[src/rtl/gate_test_pkg.sv]
// Shared types and constants for the gate truth-table sequencer.
//   state_t  : sequencer FSM states
//   TT_*     : 2-input truth tables, bit i = gate output for vector i = {a,b}
//   num_vec  : number of input vectors for an n-input gate
package gate_test_pkg;

  typedef enum logic [1:0] {
    IDLE   = 2'd0,
    DRIVE  = 2'd1,
    SETTLE = 2'd2,
    SAMPLE = 2'd3
  } state_t;

  localparam logic [3:0] TT_NAND = 4'b0111;
  localparam logic [3:0] TT_AND  = 4'b1000;
  localparam logic [3:0] TT_OR   = 4'b1110;
  localparam logic [3:0] TT_NOR  = 4'b0001;
  localparam logic [3:0] TT_XOR  = 4'b0110;
  localparam logic [3:0] TT_XNOR = 4'b1001;

  function automatic int num_vec(input int n);
    return int'(32'd1 << n);
  endfunction

endpackage

[src/rtl/gate_truth_table_sequencer_settle_counter.sv]
// settle_counter: 8-bit loadable down-counter used to time the gate settle
// window. The counter stops at zero rather than wrapping.
//   clk, rst  : clock, asynchronous active-high reset
//   load      : load load_val (has priority over en)
//   en        : decrement by one while non-zero
//   load_val  : value loaded on load
//   last      : registered flag, high while the count equals 1
module settle_counter (
  input  logic       clk,
  input  logic       rst,
  input  logic       load,
  input  logic       en,
  input  logic [7:0] load_val,
  output logic       last
);

  logic [7:0] count_r;
  logic       last_r;

  // Count register; last_r tracks (count_r == 1) one step ahead so it is a flop output.
  always_ff @(posedge clk or posedge rst) begin
    if (rst) begin
      count_r <= 8'd0;
      last_r  <= 1'b0;
    end else if (load) begin
      count_r <= load_val;
      last_r  <= (load_val == 8'd1);
    end else if (en && (count_r != 8'd0)) begin
      count_r <= count_r - 8'd1;
      last_r  <= (count_r == 8'd2);
    end else begin
      count_r <= count_r;
      last_r  <= last_r;
    end
  end

  assign last = last_r;

endmodule

[src/rtl/gate_truth_table_sequencer.sv]
// gate_truth_table_sequencer: walks an external combinational gate through
// every input vector, waits SETTLE_CYCLES, samples the gate output and
// compares it against EXPECTED.
//   clk, rst  : clock, asynchronous active-high reset
//   start     : run request, only looked at in IDLE
//   abort     : cancel a run in progress (also blocks start in IDLE)
//   gate_in   : vector driven to the gate under test (0 in IDLE)
//   gate_out  : gate under test output
//   busy      : run in progress
//   done      : one-cycle pulse at the end of a completed run
//   pass      : all vectors matched; held until the next run is accepted
//   observed  : captured truth table, bit i = sample for vector i
//   fail_idx  : lowest failing vector index (0 when none failed)
//   err_count : number of mismatching vectors
module gate_truth_table_sequencer
  import gate_test_pkg::*;
#(
  parameter int                         N_IN          = 2,
  parameter int                         SETTLE_CYCLES = 4,
  parameter logic [num_vec(N_IN)-1:0]   EXPECTED      = TT_NAND
) (
  input  logic                       clk,
  input  logic                       rst,
  input  logic                       start,
  input  logic                       abort,
  output logic [N_IN-1:0]            gate_in,
  input  logic                       gate_out,
  output logic                       busy,
  output logic                       done,
  output logic                       pass,
  output logic [num_vec(N_IN)-1:0]   observed,
  output logic [N_IN-1:0]            fail_idx,
  output logic [N_IN:0]              err_count
);

  localparam int              NUM_VEC     = num_vec(N_IN);
  localparam logic [N_IN-1:0] IDX_LAST    = N_IN'(NUM_VEC - 1);
  localparam logic [7:0]      SETTLE_LOAD = 8'(SETTLE_CYCLES);

  state_t               state_r;
  state_t               state_s;
  logic [N_IN-1:0]      idx_r;
  logic [N_IN-1:0]      gate_in_r;
  logic                 busy_r;
  logic                 done_r;
  logic                 pass_r;
  logic [NUM_VEC-1:0]   observed_r;
  logic [N_IN-1:0]      fail_idx_r;
  logic [N_IN:0]        err_count_r;

  logic                 accept_s;
  logic                 abort_s;
  logic                 sample_s;
  logic                 finish_s;
  logic                 cnt_load_s;
  logic                 cnt_en_s;
  logic                 cnt_last_s;
  logic                 mismatch_s;
  logic [N_IN:0]        err_next_s;

  settle_counter u_settle (
    .clk      (clk),
    .rst      (rst),
    .load     (cnt_load_s),
    .en       (cnt_en_s),
    .load_val (SETTLE_LOAD),
    .last     (cnt_last_s)
  );

  // Comparison of the current sample and the error count it would produce.
  always_comb begin
    mismatch_s = (gate_out != EXPECTED[idx_r]);
    if (mismatch_s) begin
      err_next_s = err_count_r + (N_IN+1)'(1);
    end else begin
      err_next_s = err_count_r;
    end
  end

  // FSM state register.
  always_ff @(posedge clk or posedge rst) begin
    if (rst) begin
      state_r <= IDLE;
    end else begin
      state_r <= state_s;
    end
  end

  // Next-state logic plus the per-edge action strobes for the datapath.
  always_comb begin
    state_s    = state_r;
    accept_s   = 1'b0;
    abort_s    = 1'b0;
    sample_s   = 1'b0;
    finish_s   = 1'b0;
    cnt_load_s = 1'b0;
    cnt_en_s   = 1'b0;
    case (state_r)
      IDLE: begin
        // abort outranks start so a held abort keeps the block parked
        if (abort) begin
          state_s = IDLE;
        end else if (start) begin
          state_s  = DRIVE;
          accept_s = 1'b1;
        end else begin
          state_s = IDLE;
        end
      end
      DRIVE: begin
        if (abort) begin
          abort_s = 1'b1;
          state_s = IDLE;
        end else begin
          cnt_load_s = 1'b1;
          state_s    = (SETTLE_CYCLES == 0) ? SAMPLE : SETTLE;
        end
      end
      SETTLE: begin
        if (abort) begin
          abort_s = 1'b1;
          state_s = IDLE;
        end else begin
          cnt_en_s = 1'b1;
          if (cnt_last_s) begin
            state_s = SAMPLE;
          end else begin
            state_s = SETTLE;
          end
        end
      end
      SAMPLE: begin
        // an abort here drops the sample: sample_s stays low
        if (abort) begin
          abort_s = 1'b1;
          state_s = IDLE;
        end else begin
          sample_s = 1'b1;
          if (idx_r == IDX_LAST) begin
            finish_s = 1'b1;
            state_s  = IDLE;
          end else begin
            state_s = DRIVE;
          end
        end
      end
      default: begin
        state_s = IDLE;
      end
    endcase
  end

  // Result/output registers, updated from the FSM strobes.
  always_ff @(posedge clk or posedge rst) begin
    if (rst) begin
      idx_r       <= '0;
      gate_in_r   <= '0;
      busy_r      <= 1'b0;
      done_r      <= 1'b0;
      pass_r      <= 1'b0;
      observed_r  <= '0;
      fail_idx_r  <= '0;
      err_count_r <= '0;
    end else if (abort_s || accept_s) begin
      // both clear the results; they differ only in whether a run begins
      idx_r       <= '0;
      gate_in_r   <= '0;
      busy_r      <= accept_s;
      done_r      <= 1'b0;
      pass_r      <= 1'b0;
      observed_r  <= '0;
      fail_idx_r  <= '0;
      err_count_r <= '0;
    end else if (sample_s) begin
      observed_r[idx_r] <= gate_out;
      err_count_r       <= err_next_s;
      // err_count_r still zero means this is the first (lowest) failure
      if (mismatch_s && (err_count_r == (N_IN+1)'(0))) begin
        fail_idx_r <= idx_r;
      end
      if (finish_s) begin
        idx_r     <= '0;
        gate_in_r <= '0;
        busy_r    <= 1'b0;
        done_r    <= 1'b1;
        pass_r    <= (err_next_s == (N_IN+1)'(0));
      end else begin
        idx_r     <= idx_r + N_IN'(1);
        gate_in_r <= idx_r + N_IN'(1);
        done_r    <= 1'b0;
      end
    end else begin
      done_r <= 1'b0;
    end
  end

  assign gate_in   = gate_in_r;
  assign busy      = busy_r;
  assign done      = done_r;
  assign pass      = pass_r;
  assign observed  = observed_r;
  assign fail_idx  = fail_idx_r;
  assign err_count = err_count_r;

endmodule

[config.mk]
export PLATFORM = ihp-sg13g2
export DESIGN_NAME = gate_truth_table_sequencer
export DESIGN_NICKNAME = d
export VERILOG_FILES = /design/src/rtl/gate_test_pkg.sv /design/src/rtl/gate_truth_table_sequencer_settle_counter.sv /design/src/rtl/gate_truth_table_sequencer.sv
export SDC_FILE = /design/constraint.sdc
export NUM_CORES = 1
export LEC_CHECK = 0
export ABC_AREA = 0
export BUFFER_PORTS_ARGS = -buffer_cell sg13g2_buf_2
export CORE_UTILIZATION = 51
export CTS_CLUSTER_DIAMETER = 50
export DETAILED_ROUTE_END_ITERATION = 16
export GPL_ROUTABILITY_DRIVEN = 0
export GPL_TIMING_DRIVEN = 0
export PLACE_DENSITY_LB_ADDON = 0.2
export SYNTH_ARGS = -nofsm -noshare
export SYNTH_HDL_FRONTEND = slang
export SYNTH_SLANG_ARGS = --single-unit
[constraint.sdc]
create_clock -name clk -period 1.1 [get_ports clk]
set_clock_uncertainty 0.05 [all_clocks]
set_input_delay 0.165 -clock clk [delete_from_list [all_inputs] [get_ports clk]]
set_output_delay 0.165 -clock clk [all_outputs]
set_load 0.03 [all_outputs]
After elaboration in Yosys (flattened, before gate mapping)
Index checks and enable logic that the tools add are counted.
{"block": "totals", "reg_bits": 25, "output_inout_bits": 14}
{"block": "classes", "n_addsub": 3, "n_lt_le_gt_ge": 2, "n_eq_ne": 6, "muxes": 49, "reduce_logical": 15}
{"operator": "$mux 1", "n": 30}
{"operator": "$mux 2", "n": 8}
{"operator": "$mux 8", "n": 2}
{"operator": "$mux 3", "n": 3}
{"operator": "$eq 8x2->1 const B", "n": 1}
{"operator": "$mux 4", "n": 2}
{"operator": "$pmux 2 s4", "n": 1}
{"operator": "$reduce_bool 2->1", "n": 4}
{"operator": "$reduce_bool 8->1", "n": 1}
{"operator": "$sub 8x1->8 const B", "n": 1}
{"operator": "$eq 2x2->1 const B", "n": 3}
{"operator": "$logic_not 3->1", "n": 2}
{"operator": "$bwmux 4", "n": 1}
{"operator": "$reduce_and 2->1", "n": 2}
{"operator": "$add 3x1->3 const B", "n": 1}
{"operator": "$logic_and 1x1->1", "n": 3}
{"operator": "$lt 2x3->1 const B", "n": 1}
{"operator": "$reduce_or 3->1", "n": 1}
{"operator": "$add 2x1->2 const B", "n": 1}
{"operator": "$bmux 1 s2", "n": 1}
{"operator": "$demux 1 s2", "n": 1}
{"operator": "$eq 2x1->1 const B", "n": 1}
{"operator": "$ge 2x1->1 const B", "n": 1}
{"operator": "$logic_not 2->1", "n": 1}
{"operator": "other kinds (2)", "n": 2}

Depth between registers and ports, before layout
Gate-level depths: netlist of run 1.
{"block": "depth", "ltp_word": 8, "depth_mapped": 6}

Hierarchy
From an unflattened synthesis of run 1, not the netlist that was laid out.
{"block": "unflattened", "cells_unflattened": 159, "area_unflattened_um2": 2710.5}
{"module": "gate_truth_table_sequencer", "n_inst": 1, "seq_area_each_um2": 783.8, "area_per_inst_um2": 1671.0, "cells_each": 96}
{"module": "settle_counter", "n_inst": 1, "seq_area_each_um2": 440.9, "area_per_inst_um2": 1039.5, "cells_each": 63}

Worst setup path before layout of run 1
OpenSTA, ideal clock, no wires.
{"block": "synth_timing", "path_kind": "register to register", "from": "reg, netlist name gate_in[1]", "to": "reg pass_r, in the netlist pass", "path_buffers": 0, "path_stages_with_launch": 5, "arrival_time_ns": 0.949, "path_slack_ns": -0.021, "cell_sequence": "dfrbpq_1 -> nand2_2 -> xor2_1 -> mux2_2 -> mux2_1"}
{"item": "end signal: assignment", "line_no": "gate_truth_table_sequencer.sv:186", "rtl": "pass_r <= (err_next_s == (N_IN+1)'(0));"}
{"item": "end: declaration", "line_no": "gate_truth_table_sequencer.sv:46", "rtl": "logic pass_r;"}

Final worst setup path of run 1
{"block": "layout_timing", "from": "reg state_r[1]", "to": "reg u_settle.count_r[4]"}
{"block": "layout_between", "elab_chain_len": 4}
{"item": "start: declaration", "line_no": "gate_truth_table_sequencer.sv:40", "rtl": "state_t state_r;"}
{"item": "start signal: assignment", "line_no": "gate_truth_table_sequencer.sv:85", "rtl": "state_r <= state_s;"}
{"item": "$eq 2x2->1", "line_no": "gate_truth_table_sequencer.sv:98", "rtl": "case (state_r)"}
{"item": "$mux 1", "line_no": "gate_truth_table_sequencer.sv:98"}
{"item": "$logic_and 1x1->1", "line_no": "gate_truth_table_sequencer_settle_counter.sv:28", "rtl": "end else if (en && (count_r != 8'd0)) begin"}
{"item": "$reduce_bool 2->1 (no source line)"}
{"item": "end signal: assignment", "line_no": "gate_truth_table_sequencer_settle_counter.sv:26", "rtl": "count_r <= load_val;"}
{"item": "end signal: assignment", "line_no": "gate_truth_table_sequencer_settle_counter.sv:29", "rtl": "count_r <= count_r - 8'd1;"}
{"item": "end signal: assignment", "line_no": "gate_truth_table_sequencer_settle_counter.sv:32", "rtl": "count_r <= count_r;"}
{"item": "end: declaration", "line_no": "gate_truth_table_sequencer_settle_counter.sv:17", "rtl": "logic [7:0] count_r;"}
Several ways; a longest one is shown, not always the timed one.
A chain may end at the register's enable or synchronous reset.

==> results of run 1 <==
[per-layer routing]
layer | vias to the layer above | part of all wire
Metal4 | 0 | 0.034
Metal5 | - | 0
Metal3 | 34 | 0.39
Metal1 | 628 | -
Metal2 | 556 | 0.58
[sequential cells by signal, summed over array words and instances, names as in the netlist]
signal,flops
busy,1
done,1
err_count,3
fail_idx,2
gate_in,2
observed,4
pass,1
state_r,2
u_settle.count_r,8
u_settle.last,1
[where the power goes]
group          switching [uW]  internal, uW
sequential               89.3          1360
combinational             204           179
clock                     192          99.9
[final timing paths]
path | endpoint | startpoint | cells past startpoint | slack (ns)
max | u_settle.count_r[4] | state_r[1] | 7 | 0.0003
min | state_r[0] | abort | 2 | 0.09
max reg2reg | u_settle.count_r[4] | state_r[1] | 7 | 0.0003
min reg2reg | u_settle.count_r[7] | u_settle.count_r[7] | 2 | 0.25
max in group asynchronous | done | rst | 4 | 0.43
min in group asynchronous | u_settle.count_r[4] | rst | 3 | 0.27
[worst max-delay path: stages (launching register included)]
cell,delay [ns]
dfrbpq_2,0.23
buf_8,0.09
nand2b_1,0.08
buf_2,0.10
nor2_2,0.11
buf_1,0.11
o21ai_1,0.09
a21o_1,0.13
[stage by stage]
stage / std cells / setup TNS, ns / util / hold WS (ns)
final: 201 / 0 / 0.682 / 0.0877
after global routing: 201 / -0.198 / 0.682 / 0.0801
after detailed placement: 165 / -3.17 / 0.604 / 0.222
after floorplan: 139 / 0 / - / 0.168
after CTS: 187 / 0 / 0.658 / 0.0774
after global placement: 157 / -0.00921 / 0.591 / 0.217
[placed cells by master, fill, tap and decap left out, types with 7 or more instances in the layout]
cell / Yosys / final
buf_1: 0 / 31
buf_2: 3 / 29
dfrbpq_1: 25 / 21
nand3_1: 12 / 12
mux2_1: 11 / 10
a21oi_1: 10 / 9
inv_1: 5 / 8
and2_1: 8 / 7
[cells by family after synthesis]
family,Yosys count,synth area share
AND/OR/NAND/NOR,68,0.262
multiplexers,13,0.0981
flip-flops,25,0.502
AO/OA/AOI/OAI,21,0.0847
XOR/XNOR,2,0.0119
buffers and inverters,10,0.0416
[cell type report]
class	instances	area (sq um)	area share
Buffer	2	18.1	0.00603
Clock buffer	5	45.4	0.0151
Clock inverter	3	16.3	0.00542
Inverter	5	27.2	0.00904
Multi-Input combinational cell	104	1170	0.389
Sequential cell	25	1230	0.409
Timing Repair Buffer	57	501	0.166
[timing repair]
item | 4_1_cts | 5_1_grt
endpoints found under the setup margin | 22 | 12
gates cloned | 0 | 0
pin swaps | 5 | 8
gates resized for setup | 21 | 7
setup buffers | 16 | 16
==> metrics.csv, run 1 <==
stage;metric;value;unit
timing;max_freq;909;MHz
grt;use_metal3;0.0831;
grt;metal4_usage;0;
routing;drtIter0Drc;76;
placement;placed_area;2670;sq um
timing;rsz0062_at_grt;yes;
finish;fillers;202;
yosys;syn-instance-count;139;
routing;ant_nets;0;
die;coreArea;4410;sq um
timing;finalHoldViolCount;0;
critical_path;worstPathArrival;1.15;ns
grt;grt_usage;0.0592;
timing;max_slew_margin;0.871;
routing;drt_wl_total;4740;um
grt;grt_pass1_vias;1183;
die;die_h;104;um
routing;vias;1218;
cts;cts-root-buf;buf_2;
yosys;yosysMostFrequentCell;dfrbpq_1;
finish;fin_area;3010;sq um
yosys;synthTopCellsByCount;25 x dfrbpq_1, 12 x nand3_1, 11 x mux2_1;
grt;grt_max_degree;9;
power;p_total;2120;uW
critical_path;startpoint_type;register;
yosys;synth_top_area_share;0.502;
routing;vias_per_cell;6.06;
yosys;synthTopCellsByArea;dfrbpq_1 50%, mux2_1 8.2%, nand3_1 4.5%, a21oi_1 3.7%, nor3_1 3.3%;
placement;dp_slack;-0.294;ns
cts;ctsHoldBuffers;0;
timing;drv_fanout;0;
grt;grt_overflow_total;0;
timing;maxSlewViolCount;0;
finish;fin_nets;205;
cts;clock_latency;0.20;ns
finish;diodes;0;
grt;busiest_layer;Metal2;
critical_path;critPathMaxFanout;8;
placement;port_buffers;18;
grt;grt_pass1_wl;7160;um
yosys;synthFlopType;dfrbpq_1;
cts;cts_tree;done;
die;die-area;10900;sq um
power;total_leakage_power;0.108;uW
timing;setup_viol;0;
die;rows;17;
power;ir_worst_vdd;3.92;mV
die;fp.dieW;104;um
routing;drc;0;
hold_path;hp-class;input port to register;
routing;metal4WireLength;159;um
routing;wl_metal3;1840;um
power;p_per_area;706;nW/um^2
critical_path;required;1.15;ns
cts;clkSinkCount;25;
cts;clk_pin_slew;0.08;ns
yosys;synth-warning-count;1;
die;ios;19;
timing;min_period;1.10;ns
run;cap_violations;0;
routing;drt-wirelength-per-cell;23.6;um
critical_path;endpoint_kind;register;
timing;post-route-period-util;1.00;
yosys;syn_area_per_cell;17.6;sq um
die;start_util;0.553;
cts;cts_buffer_depth;2;
yosys;yosys.area.top_type;dfrbpq_1;
critical_path;crit_type;register to register;
placement;hpwlAfterDp;3190;um
routing;dr.pass1.iters;4;
finish;syn2layout_area_growth;23.3;%
cts;cts_buffers;5;
yosys;ys_ff_latch;25;
yosys;syn-num-nets;144;
yosys;synth_area;2440;sq um
yosys;ys_types;29;
yosys;synth-seq-area-share;0.502;
timing;worst_pin_slew;0.323;ns
outcome;status;finished clean;
finish;drive_gt1_frac;0.269;
routing;wl_metal2;2730;um
grt;antenna_found_initial;0;
cts;htreeDepth;2;
die;taps;0;
grt;grt_util_metal2;0.165;
timing;layout_setup_ws;0.000294;ns
(Power assumes the default switching activity.)
==> run 2, diff against run 1 <==
- ABC_AREA: 0 -> 1
==> run 2 against run 1 <==
Net effect: synthesized cell count up 11%; power up 15%; non-clock buffer count decreased by 8; first-iteration DRC count is 9.2% lower; critical path depth rose by 1; maximum frequency increased by 1.5%; design area decreased by 4.9%; final cell count rose by 5.5%; die area shrank 3.8%; worst setup slack better by 0.016 ns; global-route usage is essentially flat; critical endpoint is now u_settle.count_r[6]; largest cell class unchanged.
==> metrics.csv, run 2 <==
stage;metric;value;unit
critical_path;endpoint_kind;register;
die;die_h;102;um
power;clockPowerShare;0.125;
die;die-area;10400;sq um
power;p_total;2440;uW
timing;rsz0062_at_grt;yes;
die;start_util;0.537;
routing;drt_wl_total;4380;um
run;cap_violations;0;
power;p_sw_frac;0.264;
grt;grt_overflow_total;0;
yosys;synthTopCellsByArea;dfrbpq_1 53%, nand2_1 9.8%, o21ai_1 7.1%, nand3_1 6.7%, inv_1 5.2%;
critical_path;cp_top_family;simple AND/OR/NAND/NOR gates;
finish;multi_input_area;953;sq um
die;taps;0;
grt;grt_usage;0.0592;
placement;dp_slack;-0.148;ns
power;combPwrFrac;0.262;
outcome;status;finished clean;
routing;dr.pass1.iters;4;
power;p_int;1790;uW
yosys;syn_area_per_cell;14.9;sq um
yosys;yosysMostFrequentCell;nand2_1;
cts;clk_pin_slew;0.08;ns
critical_path;startpoint_type;register;
cts;cts_buffers;5;
finish;fillers;208;
critical_path;critPathBufInv;1;
power;seq_power_share;0.613;
routing;drc;0;
timing;post-route-period-util;0.985;
cts;clock_latency;0.21;ns
die;rows;17;
critical_path;worstPathArrival;1.13;ns
critical_path;required;1.15;ns
yosys;synth_area;2300;sq um
grt;grt_pass1_wl;6790;um
routing;drt-wirelength-per-cell;20.7;um
finish;fin_nets;216;
power;p_switching;644;uW
cts;cts_tree;done;
critical_path;crit_type;register to register;
timing;drv_fanout;0;
timing;layout_setup_ws;0.0163;ns
routing;ant_nets;0;
cts;clkSinkCount;25;
yosys;synth-warning-count;1;
timing;maxSlewViolCount;0;
critical_path;critPathMaxFanout;4;
finish;diodes;0;
hold_path;hp-class;input port to register;
finish;register_area;1240;sq um
yosys;yosys.area.top_type;dfrbpq_1;
timing;min_period;1.08;ns
timing;setup_viol;0;
placement;port_buffers;18;
finish;regMostFlops;u_settle.count_r;
finish;drive_gt1_frac;0.259;
finish;final_util;0.668;
yosys;synthTopCellsByCount;31 x nand2_1, 25 x dfrbpq_1, 22 x inv_1;
die;fp.dieW;102;um
timing;finalHoldViolCount;0;
finish;syn2layout_area_growth;24.4;%
placement;hpwlAfterDp;2930;um
die;coreArea;4290;sq um
critical_path;critPathMaxStageDelay;0.21;ns
cts;cts_buffer_depth;2;
yosys;synth_top_area_share;0.532;
die;ios;19;
timing;setup_tns;0;ns
power;ir_worst_vdd;6.13;mV
yosys;synth-seq-area-share;0.532;
placement;dpl.cell_count;178;
yosys;syn-instance-count;154;
grt;antenna_found_initial;0;
cts;cts-root-buf;buf_2;
finish;layout.cells.non_filler;212;
yosys;syn-num-nets;159;
cts;ctsHoldBuffers;0;
cts;htreeDepth;2;
yosys;synthFlopType;dfrbpq_1;
finish;mostFrequentLayoutCells;27 x nand2_1, 27 x buf_1, 26 x buf_2;
yosys;ys_ff_latch;25;
routing;vias_per_cell;5.64;
grt;grt_pass1_vias;1174;
power;p_per_area;852;nW/um^2
routing;drtIter0Drc;69;
timing;max_freq;923;MHz
routing;vias;1195;
grt;grt_max_degree;9;
critical_path;crit_path_top_delay_cell;dfrbpq_2;
yosys;ys_types;21;
power;total_leakage_power;0.106;uW
finish;largest_reg_flops;8;
timing;worst_pin_slew;0.236;ns
timing;max_slew_margin;0.906;
critical_path;cp_common_cell;nand2_1;
critical_path;crit_chain;nor2_2 > nand3_1 > buf_2 > nor2_2 > nand3b_1 > nand2_1 > nand2_1 > nand2_1;
==> run 2: cell count changes after synthesis, sizes merged, moves of 5 or more <==
cell / before / now
inv: 5 / 24
o21ai: 6 / 18
nand3: 12 / 17
and2: 8 / 2
nand2: 8 / 33
nor2: 9 / 14
nor3: 9 / 3
mux2: 13 / 0
==> run 2: worst min-delay path, delay by kind of cell <==
| kind | cells | cell delay [ns] |
|---|---|---|
| buffers and inverters | 1 | 0.07 |
| AO/OA/AOI/OAI | 1 | 0.07 |
| AND/OR/NAND/NOR | 1 | 0.08 |
==> run 2: final cells by class <==
cell class,count,share of cell area
sequential,25,0.432
clock buffer,5,0.0158
inverter,24,0.0501
clock inverter,3,0.00570
multi-input combinational,104,0.333
timing repair buffer,50,0.156
buffer,1,0.00824
==> run 2: path summary, 6_finish.rpt <==
kind | from | end | slack (ns) | cells after the start
min | gate_out | observed[1] | 0.15 | 3
min in group asynchronous | rst | err_count[1] | 0.37 | 4
min reg2reg | u_settle.count_r[7] | u_settle.count_r[7] | 0.25 | 1
max reg2reg | u_settle.count_r[1] | u_settle.count_r[6] | 0.02 | 8
max | u_settle.count_r[1] | u_settle.count_r[6] | 0.02 | 8
max in group asynchronous | rst | busy | 0.50 | 4
==> run 2: metal layers <==
metal,vias to the layer above,global-route usage,wire length [um]
Metal5,-,0,0
Metal4,0,0.00234,120
Metal3,24,0.0908,1860
Metal2,542,0.152,2400
Metal1,629,-,-
==> run 2: power by group through the flow <==
stage | combinational, uW | clock [uW] | sequential, uW
detailed placement | 434 | 0 | 1510
global route | 714 | 345 | 1500
floorplan | 327 | 0 | 1500
global placement | 409 | 0 | 1500
CTS | 478 | 308 | 1480
finish | 639 | 305 | 1490
==> run 2: logic make-up after synthesis <==
logic type / Yosys count / share of synthesized area
AO/OA/AOI/OAI: 25 / 0.0986
XOR/XNOR: 4 / 0.0252
flip-flops: 25 / 0.532
buffers and inverters: 25 / 0.0702
AND/OR/NAND/NOR: 75 / 0.274
==> run 2: metrics by stage <==
stage          cell area (sq um)  hold WS, ns
3_5_place_dp                2510        0.220
6_report                    2860        0.151
4_1_cts                     2640        0.135
5_1_grt                     2860        0.146
2_1_floorplan               2300        0.205
3_3_place_gp                2460        0.221
==> run 2: timing repair <==
action / 4_1_cts / 5_1_grt
gates resized for setup: 5 / 18
setup buffers: 6 / 20
pin swaps: 3 / 14
setup endpoints to repair: 9 / 20
==> run 3, diff against run 2 <==
- REMOVE_ABC_BUFFERS: default -> 1
==> run 3 against run 2 <==
Net effect: sequential share of layout area is 1.7 points higher; worst setup slack gained 0.018 ns; combinational power shrank 9.5%; final cell count down 4.7%; routed wire length down 3.4%; power down 2.8%; clock power fell by 3%; global-route usage down 0.29 points; critical path depth is 1 higher.
==> metrics.csv, run 3 (synthesis gave the netlist of run 2 again) <==
stage;metric;value;unit
die;ios;19;
critical_path;startpoint_type;register;
placement;hpwlAfterDp;3030;um
grt;grt_pass1_vias;1126;
power;p_switching;613;uW
routing;drc;0;
placement;dpl.cell_count;177;
cts;htreeDepth;2;
timing;drv_fanout;0;
grt;antenna_found_initial;0;
timing;min_period;1.07;ns
cts;cts_buffer_depth;2;
cts;clock_latency;0.21;ns
routing;drtIter0Drc;65;
power;p_total;2370;uW
finish;syn2layout_area_growth;19.8;%
timing;maxSlewViolCount;0;
finish;fin_nets;206;
hold_path;hp-class;input port to register;
power;p_sw_frac;0.259;
routing;drt_wl_total;4230;um
placement;port_buffers;18;
finish;mostFrequentLayoutCells;28 x nand2_1, 26 x buf_2, 23 x inv_1;
routing;ant_nets;0;
cts;cts-root-buf;buf_2;
power;combPwrFrac;0.244;
routing;vias;1145;
placement;dp_slack;-0.118;ns
critical_path;required;1.13;ns
finish;diodes;0;
die;coreArea;4290;sq um
finish;mostFrequentLayoutCell;nand2_1;
finish;drive_gt1_frac;0.257;
run;cap_violations;0;
critical_path;worstPathArrival;1.10;ns
power;total_leakage_power;0.106;uW
power;p_per_area;860;nW/um^2
routing;drt-wirelength-per-cell;20.9;um
timing;setup_tns;0;ns
die;start_util;0.537;
cts;clkSinkCount;25;
finish;final_util;0.643;
timing;layout_setup_ws;0.0341;ns
die;die_h;102;um
finish;fillers;235;
timing;max_freq;938;MHz
grt;grt_max_degree;9;
outcome;status;finished clean;
finish;layout.cells.non_filler;202;
power;p_int;1760;uW
finish;register_area;1240;sq um
routing;vias_per_cell;5.67;
critical_path;endpoint_kind;register;
cts;cts_buffers;5;
timing;post-route-period-util;0.969;
critical_path;critPathMaxStageDelay;0.21;ns
timing;finalHoldViolCount;0;
finish;regMostFlops;u_settle.count_r;
critical_path;crit_path_top_delay_cell;dfrbpq_2;
grt;grt_usage;0.0563;
timing;worst_pin_slew;0.242;ns
timing;setup_viol;0;
cts;cts_tree;done;
critical_path;crit_type;register to register;
cts;clk_pin_slew;0.08;ns
timing;rsz0062_at_grt;yes;
die;taps;0;
critical_path;critPathMaxFanout;3;
die;rows;17;
grt;grt_overflow_total;0;
power;clockPowerShare;0.125;
routing;dr.pass1.iters;4;
finish;multi_input_area;947;sq um
critical_path;crit_chain;nor2_2 > nand3_1 > buf_1 > nor2_2 > nand2_2 > nand2_2 > buf_2 > nand2_1 > o21ai_1;
power;seq_power_share;0.631;
timing;max_slew_margin;0.904;
die;die-area;10400;sq um
power;ir_worst_vdd;13.4;mV
die;fp.dieW;102;um
grt;grt_pass1_wl;6440;um
finish;largest_reg_flops;8;
## run 3: changes by cell type in the layout (fill, tap and decap cells not counted), moves of 2 or more
cell,previous run,this run
inv_2,4,2
buf_1,27,17
nor2_2,5,3
nor2_1,9,11
## run 3: final timing paths
path,endpoint,depth (start not counted),slack (ns),from
max reg2reg,u_settle.count_r[3],9,0.03,u_settle.count_r[1]
min reg2reg,u_settle.count_r[7],1,0.25,u_settle.count_r[7]
min in group asynchronous,observed[3],4,0.38,rst
min,observed[0],3,0.14,gate_out
max,u_settle.count_r[3],9,0.03,u_settle.count_r[1]
max in group asynchronous,busy,4,0.47,rst
## run 3: per-layer routing
metal | vias up | GRT usage | routed length [um]
Metal5 | - | 0 | 0
Metal4 | 0 | 0 | 170
Metal3 | 32 | 0.0946 | 1890
Metal2 | 503 | 0.136 | 2170
Metal1 | 610 | - | -
## run 3: metrics by stage
step	hold WS, ns	instance area, sq um
floorplan	0.206	2280
global placement	0.219	2440
detailed placement	0.224	2480
CTS	0.108	2600
global route	0.133	2760
finish	0.139	2760
## run 3: final cells by class
type / instances / area share
clock buffer: 5 / 0.0165
clock inverter: 3 / 0.00592
inverter: 24 / 0.0527
multi-input combinational: 104 / 0.344
sequential: 25 / 0.448
timing repair buffer: 41 / 0.133
## run 3: critical path: cells and delay by family, from the launching register on
| kind | cells | cell delay, ns |
|---|---|---|
| buffers and inverters | 2 | 0.19 |
| and+or+nand+nor | 6 | 0.44 |
| AOI/OAI and AO/OA | 1 | 0.05 |
| DFF | 1 | 0.21 |
## run 3: what timing repair did
item,in CTS,in global routing
setup buffers,5,12
gates resized for setup,5,15
hold buffers,0,0
pin swaps,4,10
endpoints found under the setup margin,10,19
## run 3: power by group through the flow
| stage | clock (uW) | combinational (uW) | sequential, uW |
|---|---|---|---|
| CTS | 307 | 469 | 1490 |
| detailed placement | 0 | 421 | 1510 |
| finish | 297 | 578 | 1500 |
| global placement | 0 | 396 | 1500 |
| global route | 344 | 643 | 1500 |
| floorplan | 0 | 314 | 1500 |
